[src/rtl/pll_reset_sequencer_pkg.sv]
// Shared state encodings and sizing helper for the PLL reset sequencer.
// Encodings are visible on the debug state port, so they must not be renumbered.
package pll_reset_sequencer_pkg;

  typedef enum logic [2:0] {
    ST_RESET_PLL = 3'd0,
    ST_WAIT_LOCK = 3'd1,
    ST_STABILIZE = 3'd2,
    ST_RUN       = 3'd3,
    ST_FAULT     = 3'd4
  } seq_state_e;

  function automatic int max3(input int a, input int b, input int c);
    int m;
    m = (a > b) ? a : b;
    return (m > c) ? m : c;
  endfunction

endpackage

[src/rtl/pll_reset_sequencer_sync_2ff.sv]
// Single-bit two-flop synchroniser; reset clears both stages so an async
// input is re-qualified from scratch after every reset.
module sync_2ff (
  input  logic clk_i,
  input  logic rst_i,
  input  logic d_i,
  output logic q_o
);

  logic s1_q;
  logic s2_q;

  always_ff @(posedge clk_i) begin
    if (rst_i) begin
      s1_q <= 1'b0;
      s2_q <= 1'b0;
    end else begin
      s1_q <= d_i;
      s2_q <= s1_q;
    end
  end

  assign q_o = s2_q;

endmodule

[src/rtl/pll_reset_sequencer.sv]
// Drives SB_PLL40 RESETB, qualifies LOCK, and holds the PLL-domain system
// reset until lock has been continuously stable; retries, then faults.
module pll_reset_sequencer
  import pll_reset_sequencer_pkg::*;
#(
  parameter int PLL_RESET_CYCLES = 16,
  parameter int LOCK_TIMEOUT     = 12000,
  parameter int STABLE_CYCLES    = 1200,
  parameter int MAX_RETRIES      = 3
) (
  input  logic       clock_in,
  input  logic       reset,
  input  logic       locked,
  input  logic       restart,
  output logic       pll_resetb,
  output logic       sys_reset,
  output logic       fault,
  output logic       lock_lost,
  output logic [3:0] retry_count,
  output logic [2:0] state
);

  localparam int CNT_MAX = max3(PLL_RESET_CYCLES, LOCK_TIMEOUT, STABLE_CYCLES);
  localparam int CNT_W   = $clog2(CNT_MAX + 1);

  localparam logic [CNT_W-1:0] CNT_SAT    = {CNT_W{1'b1}};
  localparam logic [CNT_W-1:0] RST_LAST   = CNT_W'(PLL_RESET_CYCLES - 1);
  localparam logic [CNT_W-1:0] LOCK_LAST  = CNT_W'(LOCK_TIMEOUT - 1);
  localparam logic [CNT_W-1:0] STAB_LAST  = CNT_W'(STABLE_CYCLES - 1);
  localparam logic [3:0]       RETRY_MAX  = 4'(MAX_RETRIES);

  seq_state_e       state_q, state_d;
  logic [CNT_W-1:0] cnt_q, cnt_d;
  logic [3:0]       retry_q, retry_d;
  logic             pll_resetb_q, pll_resetb_d;
  logic             sys_reset_q, sys_reset_d;
  logic             fault_q, fault_d;
  logic             lock_lost_q, lock_lost_d;
  logic             lock_s;
  logic             fail;

  sync_2ff u_lock_sync (
    .clk_i (clock_in),
    .rst_i (reset),
    .d_i   (locked),
    .q_o   (lock_s)
  );

  always_comb begin
    state_d     = state_q;
    cnt_d       = (cnt_q == CNT_SAT) ? cnt_q : cnt_q + CNT_W'(1);
    retry_d     = retry_q;
    lock_lost_d = 1'b0;
    fail        = 1'b0;

    case (state_q)
      ST_RESET_PLL: begin
        if (cnt_q >= RST_LAST) begin
          state_d = ST_WAIT_LOCK;
          cnt_d   = '0;
        end
      end
      ST_WAIT_LOCK: begin
        if (lock_s) begin
          state_d = ST_STABILIZE;
          cnt_d   = '0;
        end else if (cnt_q >= LOCK_LAST) begin
          fail = 1'b1;
        end
      end
      ST_STABILIZE: begin
        if (!lock_s) begin
          fail = 1'b1;
        end else if (cnt_q >= STAB_LAST) begin
          state_d = ST_RUN;
          cnt_d   = '0;
          retry_d = '0;
        end
      end
      ST_RUN: begin
        cnt_d = '0;
        if (!lock_s) begin
          state_d     = ST_RESET_PLL;
          lock_lost_d = 1'b1;
          retry_d     = '0;
        end
      end
      ST_FAULT: cnt_d = '0;
      default: begin
        state_d = ST_RESET_PLL;
        cnt_d   = '0;
      end
    endcase

    // A failed attempt either burns one retry or exhausts the budget.
    if (fail) begin
      cnt_d = '0;
      if (retry_q >= RETRY_MAX) begin
        state_d = ST_FAULT;
      end else begin
        state_d = ST_RESET_PLL;
        retry_d = retry_q + 4'd1;
      end
    end

    if (restart) begin
      state_d     = ST_RESET_PLL;
      cnt_d       = '0;
      retry_d     = '0;
      lock_lost_d = 1'b0;
    end

    // Outputs follow the next state so they line up with the visible state.
    pll_resetb_d = (state_d == ST_WAIT_LOCK) || (state_d == ST_STABILIZE) ||
                   (state_d == ST_RUN);
    sys_reset_d  = (state_d != ST_RUN);
    fault_d      = (state_d == ST_FAULT);
  end

  always_ff @(posedge clock_in) begin
    if (reset) begin
      state_q      <= ST_RESET_PLL;
      cnt_q        <= '0;
      retry_q      <= '0;
      pll_resetb_q <= 1'b0;
      sys_reset_q  <= 1'b1;
      fault_q      <= 1'b0;
      lock_lost_q  <= 1'b0;
    end else begin
      state_q      <= state_d;
      cnt_q        <= cnt_d;
      retry_q      <= retry_d;
      pll_resetb_q <= pll_resetb_d;
      sys_reset_q  <= sys_reset_d;
      fault_q      <= fault_d;
      lock_lost_q  <= lock_lost_d;
    end
  end

  assign pll_resetb  = pll_resetb_q;
  assign sys_reset   = sys_reset_q;
  assign fault       = fault_q;
  assign lock_lost   = lock_lost_q;
  assign retry_count = retry_q;
  assign state       = state_q;

endmodule

[config.mk]
export PLATFORM = asap7
export DESIGN_NAME = pll_reset_sequencer
export DESIGN_NICKNAME = d
export VERILOG_FILES = /design/src/rtl/pll_reset_sequencer_pkg.sv /design/src/rtl/pll_reset_sequencer_sync_2ff.sv /design/src/rtl/pll_reset_sequencer.sv
export SDC_FILE = /design/constraint.sdc
export NUM_CORES = 1
export LEC_CHECK = 0
export BUFFER_PORTS_ARGS = -buffer_cell BUFx2_ASAP7_75t_R
export CAP_MARGIN = 30
export CORE_MARGIN = 1
export CORE_UTILIZATION = 60
export CORNER = BC
export DETAILED_ROUTE_END_ITERATION = 6
export PLACE_DENSITY_LB_ADDON = 0.08
export SYNTH_ARGS = -nofsm -noshare
export SYNTH_HDL_FRONTEND = slang
export SYNTH_SLANG_ARGS = --single-unit
[constraint.sdc]
# times in ps, capacitances in fF
create_clock -name clock_in -period 490 [get_ports clock_in]
set_input_delay 49 -clock clock_in [delete_from_list [all_inputs] [get_ports clock_in]]
set_output_delay 49 -clock clock_in [all_outputs]
set_load 5 [all_outputs]
==> results of run 1 <==
[sequential cells by signal, summed over array words and instances, names as in the netlist]
name / flops
u_lock_sync.s1_q: 1
pll_resetb: 1
state: 3
lock_lost: 1
sys_reset: 1
retry_count: 4
cnt_q: 14
u_lock_sync.q_o: 1
[through the flow]
| stage | instance area (sq um) | std cells | total power, uW | hold WS [ps] |
|---|---|---|---|---|
| detailed placement | 22.1 | 213 | 88.5 | 34.2 |
| finish | 22.4 | 217 | 121 | 18.1 |
| floorplan | 20.9 | 168 | 87.8 | 32.4 |
| global route | 22.4 | 217 | 123 | 17.3 |
| CTS | 22.4 | 217 | 121 | 18.4 |
| global placement | 22.1 | 213 | 88.4 | 33.9 |
[cell type report]
type / count / area (sq um)
Fill cell: 179 / 10.6
Clock inverter: 1 / 0.0729
Timing Repair Buffer: 14 / 1.02
Multi-Input combinational cell: 109 / 11.3
Clock buffer: 3 / 0.219
Tap cell: 42 / 1.22
Sequential cell: 26 / 7.58
Inverter: 22 / 0.977
[worst max path at each step]
stage | from | endpoint | slack (ps)
finish | cnt_q[9] | cnt_q[3] | 253
global placement | cnt_q[9] | cnt_q[3] | 255
floorplan | cnt_q[6] | cnt_q[1] | 280
detailed placement | cnt_q[9] | cnt_q[3] | 252
global route | cnt_q[9] | cnt_q[3] | 248
CTS | cnt_q[9] | cnt_q[3] | 255
[cell usage in the layout, fill, tap and decap left out, drive strengths merged, types with 3 or more instances in the layout]
cell type and count:
NOR2 9, AND2 7, OA211 7, OR3 10
BUF 17, AO21 3, AND4 6, OR5 4
INV 23, AOI21 4, OA21 4, AND3 21
DFFHQN 26, OR4 5, XNOR2 3, NAND2 12
[cells by family after synthesis]
kind of cell,share of synthesized area
AOI/OAI and AO/OA,0.153
DFF,0.362
xor gates and xnor gates,0.0306
buffers and inverters,0.0961
and+or+nand+nor,0.358
[worst reg2reg max path, delay by kind of cell, from the launching register on]
family,cells,stage delay (ps)
AO/OA/AOI/OAI,1,35
flip-flops,1,62
AND/OR/NAND/NOR,4,140
[metal layers]
metal / vias up / wire [um] / global-route usage
M3: 72 / 175 / 0.160
M4: 9 / 28 / 0.0186
M1: 599 / - / -
M7: - / 0 / 0
M5: 0 / 7 / 0.0193
M2: 776 / 124 / 0.148
M6: 0 / 0 / 0
[Yosys cell counts (all sizes together) (2+ instances only)]
cell type	n
OR2	2
AOI22	2
OR3	10
AND3	21
OA21	4
NAND2	12
AO21	3
XNOR2	3
INV	22
NOR2	9
BUF	11
OA211	7
OR5	4
AND2	7
OR4	5
AND5	2
AND4	6
DFFHQN	26
AOI21	4
[where the power goes]
part           internal, uW  switching [uW]
clock network          9.68            25.8
registers              80.0           0.995
logic                  2.13            2.26
==> reports/summary.txt, run 1 <==
====================================================================================
Overflow after GRT                                                                 0
Resized Gates After CTS                                                            0
Crit-path cells                                                         OR4x1, OR5x1, OR5x2, AND3x2, OA211x2
Total power divided by cell area                                        5390 mW/mm^2
Worst-case setup slack after placement                                        252 ps
Tot GR Track Use                                                              0.0715
Slew Limit Headroom                                                            0.768
Longest Clk Path Bufs                                                              2
Final worst slack                                                             253 ps
Largest voltage drop on the vdd net                                        0.00384 V
Leakage                                                                    0.0140 uW
Arrival time of data at the critical path endpoint                            275 ps
I/O pin count                                                                     15
Synth top area share                                                           0.362
Number of input and output port buffers inserted                                  14
Standard-cell row count                                                           21
Final-report max-slew violation count                                              0
Height of the chip                                                           7.91 um
Antenna diode count                                                                0
Count of unique library cells instantiated by Yosys                               33
Max-cap violations                                                                 0
CP endpoint kind                                                            register
Count of vias placed by the detailed router                                     1456
Startpoint kind of the worst setup timing path                              register
Post-layout utilization of the core                                            0.679
Cells after Synth                                                                168
Routability Congestion                                                         0.471
Number of buffers inserted by post-CTS setup repair                                0
End of the worst register-to-register path                                  cnt_q[3]
Yosys warnings                                                                     1
Share of the clock period used by the worst path after layout                  0.483
Setup slack, reg-to-reg                                                       253 ps
Worst clock skew on the final layout                                         3.72 ps
Mapped Area                                                               20.9 sq um
Worst Hold Path Cells                                                              2
Clock-pin transition on the worst setup and hold timing paths                  35 ps
Cell at the slowest stage of the critical path                          DFFHQNx1_ASAP7_75t_R
Clock tree from TritonCTS                                                      built
Launching point of the worst reg2reg path                                   cnt_q[9]
Final routed DRC violation total                                                   0
Sequential area share after synthesis                                          0.362
Hold endpoint                                                           u_lock_sync.q_o
Synth Flop Type                                                         DFFHQNx1_ASAP7_75t_R
Minimum period implied by the final worst setup slack                         237 ps
Least-Margin Pin Slew                                                        74.4 ps
Final setup violation count                                                        0
Fraction of final layout cells sized beyond drive strength 1                   0.320
Hold Path Origin                                                               reset
RSZ-0062 raised after global routing                                           false
Async set-reset flop share out of synthesis                                        0
Mean instance size in the synthesized netlist                            0.125 sq um
Area leader, netlist                                                    DFFHQNx1_ASAP7_75t_R
Number of vias per cell                                                         6.71
Die area                                                                  62.5 sq um
Outcome                                                                 finished clean
Largest net degree at the start of global routing                                 16
Number of buffers inserted for hold repair after clock tree synthesis              0
Largest cells by area after synthesis                                   DFFHQNx1_ASAP7_75t_R 36%, AND3x1_ASAP7_75t_R 5.8%, NAND2x1_ASAP7_75t_R 5.0%, INVx1_ASAP7_75t_R 4.4%, OR3x1_ASAP7_75t_R 4.2%
1st-iter DRT viols                                                                31
Post-Route Setup TNS                                                            0 ps
First-pass GRT wire length                                                    574 um
Synthesized net count                                                            172
Number of cells on the critical path                                               5
Root Driver                                                             BUFx2_ASAP7_75t_R
Die X                                                                        7.91 um
Worst-Skew Late Latency                                                        38 ps
Final #Nets                                                                      180
R2R depth                                                                          5
Via count of the first global-routing pass                                      1402
Effective utilization at floorplan                                             0.633
Routed wire length per instance                                              1.55 um
Post-DP HPWL                                                                  254 um
Crit path buf inv count                                                            0
Number of clock buffers inserted by TritonCTS                                      3
Largest driver fanout on the critical path                                        14
Number of sinks handled by clock tree synthesis                                   26
CTS H-tree depth                                                                   1
Area growth, synth to finish                                                   7.17%
Pre-Repair DR Iteration Count                                                      2
Maximum achievable frequency                                                4220 MHz
Final wirelength                                                              336 um
Final Hold Fails                                                                   0
Required @ worst endpoint                                                     528 ps
Core Area                                                                 33.1 sq um
Slowest cell delay on critical path                                            62 ps
Flop and latch count out of synthesis                                             26
Family with the most delay on the worst path                            simple AND/OR/NAND/NOR gates
Worst setup path category                                                    reg2reg
DRT antenna net count                                                              0
HP Class                                                                      in2reg
====================================================================================
No activity file was read; power rests on OpenSTA's default activity.
==> run 2: changes to the inputs <==
CORE_UTILIZATION = 58   (was 60)
clock period = 230 ps   (was 490 ps; I/O delays follow)
==> run 2 against run 1 <==
  * Worst setup slack worse by 240 ps
  * Utilization up 2.3 points
  * Combinational power rose to 2.7 times the previous value
  * Power up 110%
  * Die area up 2.6%
  * First-iteration DRC count down 26%
  * Wire length up 5.1%
  * Clock skew up 0.15 ps
  * Hold slack worse by 13 ps
==> reports/summary.txt, run 2 (synthesis results as in run 1) <==
====================================================================================
Outcome                                                                 finished clean
HP Class                                                                      in2reg
Number of sinks handled by clock tree synthesis                                   26
Standard-cell row count                                                           21
Arrival time of data at the critical path endpoint                            257 ps
Required @ worst endpoint                                                     268 ps
CTS H-tree depth                                                                   1
Startpoint kind of the worst setup timing path                              register
Count of vias placed by the detailed router                                     1543
CP endpoint kind                                                            register
Tightest hold margin                                                         5.48 ps
Largest driver fanout on the critical path                                        14
Logic pwr share                                                                0.046
Clock tree from TritonCTS                                                      built
Worst setup path category                                                    reg2reg
Via count of the first global-routing pass                                      1475
Maximum achievable frequency                                                4550 MHz
Post-layout utilization of the core                                            0.702
Height of the chip                                                           8.01 um
Die area                                                                  64.1 sq um
Most common cell after layout, fill and taps aside                      DFFHQNx1_ASAP7_75t_R
Share of the clock period used by the worst path after layout                  0.955
Worst clock skew on the final layout                                         3.87 ps
Leakage                                                                    0.0158 uW
Clock-pin transition on the worst setup and hold timing paths                  34 ps
Effective utilization at floorplan                                             0.622
Final setup violation count                                                        0
Root Driver                                                             BUFx2_ASAP7_75t_R
RSZ-0062 raised after global routing                                           false
Number of clock buffers inserted by TritonCTS                                      3
Max-cap violations                                                                 0
Die X                                                                        8.01 um
Largest net degree at the start of global routing                                 16
Largest voltage drop on the vdd net                                        0.00305 V
Share of total power in sequential cells                                       0.666
First-pass GRT wire length                                                    620 um
Number of input and output port buffers inserted                                  14
Top library cells by usage in the layout, fill and taps aside           26 x DFFHQNx1_ASAP7_75t_R, 21 x INVx1_ASAP7_75t_R, 19 x BUFx2_ASAP7_75t_R
Final Hold Fails                                                                   0
Final routed DRC violation total                                                   0
Least-Margin Pin Slew                                                        70.0 ps
Fraction of final layout cells sized beyond drive strength 1                   0.370
DRT antenna net count                                                              0
Final-report max-slew violation count                                              0
Number of cells after detailed placement                                         225
Longest Clk Path Bufs                                                              2
Register ranked first by flip-flop count                                       cnt_q
Post-DP HPWL                                                                  277 um
Switching share of total power                                                 0.237
Post-Layout Cell Count                                                           231
Slew Limit Headroom                                                            0.781
1st-iter DRT viols                                                                23
Routed wire length per instance                                              1.53 um
Final wirelength                                                              353 um
Overflow after GRT                                                                 0
Final total power                                                             258 uW
Clock Power Share                                                              0.288
Number of vias per cell                                                         6.68
Core Area                                                                 33.7 sq um
Resized Gates After CTS                                                            0
Flip-flop count of the largest register after layout                              14
Final #Nets                                                                      194
Area growth, synth to finish                                                   12.9%
Pint                                                                          197 uW
Routability Congestion                                                         0.493
I/O pin count                                                                     15
Tot GR Track Use                                                              0.0714
Pre-Repair DR Iteration Count                                                      2
Minimum period implied by the final worst setup slack                         220 ps
Post-Route Setup TNS                                                            0 ps
Number of buffers inserted by post-CTS setup repair                                0
Total power divided by cell area                                        10900 mW/mm^2
Antenna diode count                                                                0
Net switching component of the power                                         61.1 uW
Worst-Skew Late Latency                                                        38 ps
Number of buffers inserted for hold repair after clock tree synthesis              2
====================================================================================
run 2: changes by cell type in the layout (fill, tap and decap cells not counted), sizes merged:
cell	change
BUF	+14
run 2: final cells by class:
| class | count | area [sq um] |
|---|---|---|
| fill | 187 | 10.0 |
| clock inverter | 1 | 0.0729 |
| tap | 42 | 1.22 |
| multi-input combinational | 109 | 11.3 |
| inverter | 22 | 0.977 |
| sequential | 26 | 7.58 |
| timing repair buffer | 28 | 2.22 |
| clock buffer | 3 | 0.219 |
run 2: worst paths after layout:
| check | startpoint | endpoint | slack (ps) | depth (start not counted) |
|---|---|---|---|---|
| worst min register to register | u_lock_sync.s1_q | u_lock_sync.q_o | 36 | 1 |
| worst min-delay path | locked | u_lock_sync.s1_q | 5 | 3 |
| worst max register to register | cnt_q[9] | cnt_q[3] | 10 | 5 |
| worst max-delay path | cnt_q[9] | cnt_q[3] | 10 | 5 |
run 2: stage by stage:
step	setup WS, ps	area [sq um]
2_1_floorplan	19.9	20.9
3_3_place_gp	13.7	23.2
3_5_place_dp	9.86	23.2
4_1_cts	13.2	23.6
5_1_grt	7.18	23.6
6_report	10.3	23.6
run 2: critical path, stage by stage, from the launching register on:
cell and delay, ps:
DFFHQNx1_ASAP7_75t_R 55, OR4x1_ASAP7_75t_R 30, OR5x1_ASAP7_75t_R 33, OR5x2_ASAP7_75t_R 40, AND3x2_ASAP7_75t_R 24, OA211x2_ASAP7_75t_R 35
run 2: power by group through the flow:
| stage | Clock [uW] | Combinational [uW] | Sequential (uW) |
|---|---|---|---|
| finish | 74.3 | 11.9 | 172 |
| global route | 78.7 | 12.4 | 172 |
| global placement | 0 | 10.9 | 178 |
| floorplan | 0 | 8.89 | 178 |
| CTS | 75.4 | 11.9 | 172 |
| detailed placement | 0 | 11.1 | 178 |
run 2: metal layers:
layer / vias to the layer above / global-route usage / wire length (um)
M4: 7 / 0.0138 / 29
M3: 84 / 0.156 / 190
M5: 0 / 0.0197 / 5
M6: 0 / 0 / 0
M7: - / 0 / 0
M2: 825 / 0.154 / 128
M1: 627 / - / -
==> run 3: changes to the inputs <==
CORE_UTILIZATION = 60   (was 58)
CTS_BUF_LIST = BUFx4_ASAP7_75t_R BUFx8_ASAP7_75t_R   (was unset)
==> run 3 against run 2 <==
  * Hold slack got worse by 1.9 ps
  * Power increased by 1.8%
  * Wire length decreased by 1.1%
  * Non-clock buffer count unchanged
  * Flip-flop and latch count unchanged
  * Via count decreased by 2.9%
  * First-iteration DRC count increased by 22%
  * Global-route usage increased by 0.38 points
  * Clock power increased by 6.3%
  * Sequential share of layout area about the same
  * Sequential power about the same
  * Cell count decreased by 0.43%
==> reports/summary.txt, run 3 (synthesis results as in run 1) <==
============================================================================
Outcome                                                         finished clean
Arrival time of data at the critical path endpoint                    251 ps
Final Hold Fails                                                           0
Register ranked first by flip-flop count                               cnt_q
Worst clock skew on the final layout                                 2.14 ps
R2R depth                                                                  6
Required @ worst endpoint                                             263 ps
Slew Limit Headroom                                                    0.781
Final-report max-slew violation count                                      0
Routability Congestion                                                 0.475
Number of clock buffers inserted by TritonCTS                              3
CP endpoint kind                                                    register
Clock-pin transition on the worst setup and hold timing paths          20 ps
Post-DP HPWL                                                          275 um
Count of filler cells inserted in the layout                             178
DRT antenna net count                                                      0
Number of buffers inserted by post-CTS setup repair                        0
Clock tree from TritonCTS                                              built
I/O pin count                                                             15
Effective utilization at floorplan                                     0.633
Minimum period implied by the final worst setup slack                 219 ps
Max-cap violations                                                         0
Die area                                                          62.5 sq um
Slowest cell delay on critical path                                    52 ps
Number of cells on the critical path                                       6
First-pass GRT wire length                                            599 um
Least-Margin Pin Slew                                                70.2 ps
Post-layout utilization of the core                                    0.715
Worst-case setup slack after placement                               8.90 ps
Cell at the slowest stage of the critical path                  DFFHQNx1_ASAP7_75t_R
Final setup violation count                                                0
Launching point of the worst reg2reg path                           cnt_q[9]
Flip-flop count of the largest register after layout                      14
Largest driver fanout on the critical path                                 8
Antenna diode count                                                        0
Tot GR Track Use                                                      0.0752
1st-iter DRT viols                                                        28
Largest net degree at the start of global routing                         15
Fraction of final layout cells sized beyond drive strength 1           0.367
Core Area                                                         33.1 sq um
Post-Route Setup TNS                                                    0 ps
Final wirelength                                                      349 um
Startpoint kind of the worst setup timing path                      register
Top library cells by usage in the layout, fill and taps aside   26 x DFFHQNx1_ASAP7_75t_R, 21 x INVx1_ASAP7_75t_R, 16 x BUFx2_ASAP7_75t_R
Height of the chip                                                   7.91 um
RSZ-0062 raised after global routing                                   false
Largest voltage drop on the vdd net                                0.00858 V
Final total power                                                     263 uW
Worst setup path category                                            reg2reg
Overflow after GRT                                                         0
Number of vias per cell                                                 6.52
Maximum achievable frequency                                        4570 MHz
Worst-Skew Late Latency                                                40 ps
Most frequent CP cell                                           OR4x1_ASAP7_75t_R
Most common cell after layout, fill and taps aside              DFFHQNx1_ASAP7_75t_R
Resized Gates After CTS                                                    0
Leakage                                                            0.0159 uW
Setup slack, reg-to-reg                                                11 ps
Count of vias placed by the detailed router                             1499
Worst Hold Path Cells                                                      3
Longest Clk Path Bufs                                                      2
HP Class                                                              in2reg
Standard-cell row count                                                   21
Number of input and output port buffers inserted                          14
Crit-path cells                                                 BUFx3, OR4x1, OR4x1, AND3x1, XNOR2x2, AND3x2
Routed wire length per instance                                      1.52 um
Hold Path Origin                                                     restart
Final routed DRC violation total                                           0
Final worst slack                                                    11.4 ps
End of the worst register-to-register path                          cnt_q[2]
Area growth, synth to finish                                           13.0%
Family with the most delay on the worst path                    simple AND/OR/NAND/NOR gates
Number of sinks handled by clock tree synthesis                           26
Final #Nets                                                              194
Root Driver                                                     BUFx4_ASAP7_75t_R
Crit path buf inv count                                                    1
CTS H-tree depth                                                           1
Die X                                                                7.91 um
Via count of the first global-routing pass                              1457
Share of the clock period used by the worst path after layout          0.950
Pre-Repair DR Iteration Count                                              3
Total power divided by cell area                                11100 mW/mm^2
Hold endpoint                                                   retry_count[1]
============================================================================
## run 3: changes by cell type in the layout (fill, tap and decap cells not counted)
cell and delta:
INVx3_ASAP7_75t_R -1, BUFx2_ASAP7_75t_R -3, BUFx4_ASAP7_75t_R +3
## run 3: how the worst max path moves through the flow
stage / slack (ps) / endpoint / from
floorplan: 20 / cnt_q[1] / cnt_q[6]
global placement: 12 / cnt_q[0] / cnt_q[8]
detailed placement: 9 / cnt_q[3] / cnt_q[9]
CTS: 13 / cnt_q[2] / cnt_q[9]
global route: 7 / cnt_q[9] / cnt_q[12]
finish: 11 / cnt_q[2] / cnt_q[9]
## run 3: routing by layer
layer | vias up | GRT usage | routed length (um)
M6 | 0 | 0 | 0
M5 | 0 | 0.0207 | 7
M3 | 87 | 0.169 | 184
M1 | 626 | - | -
M7 | - | 0 | 0
M2 | 777 | 0.151 | 124
M4 | 9 | 0.0234 | 33
## run 3: repair_timing
action,CTS,global route
hold buffers,2,0
setup endpoints to repair,0,0
endpoints found under the hold margin,2,0
## run 3: metrics by stage
stage          cell area, sq um  cells  hold slack [ps]
5_1_grt                    23.6    230             2.61
6_report                   23.6    230             3.57
3_3_place_gp               23.2    225             33.1
3_5_place_dp               23.2    225             33.5
4_1_cts                    23.6    230             3.12
2_1_floorplan              20.9    168             18.2
## run 3: worst min-delay path, cell delays in order
cell                 delay [ps]
BUFx2_ASAP7_75t_R            12
OR3x1_ASAP7_75t_R            14
OAI22x1_ASAP7_75t_R           7
## run 3: cell type report
class | instances | area [sq um] | area share
Tap cell | 42 | 1.22 | 0.0518
Sequential cell | 26 | 7.58 | 0.321
Clock buffer | 3 | 0.306 | 0.0129
Multi-Input combinational cell | 109 | 11.3 | 0.480
Timing Repair Buffer | 28 | 2.22 | 0.0937
Inverter | 22 | 0.977 | 0.0413
## run 3: power breakdown
part           internal, uW  switching (uW)
sequential              170            1.53
clock                  31.7            47.3
combinational          5.86            5.78
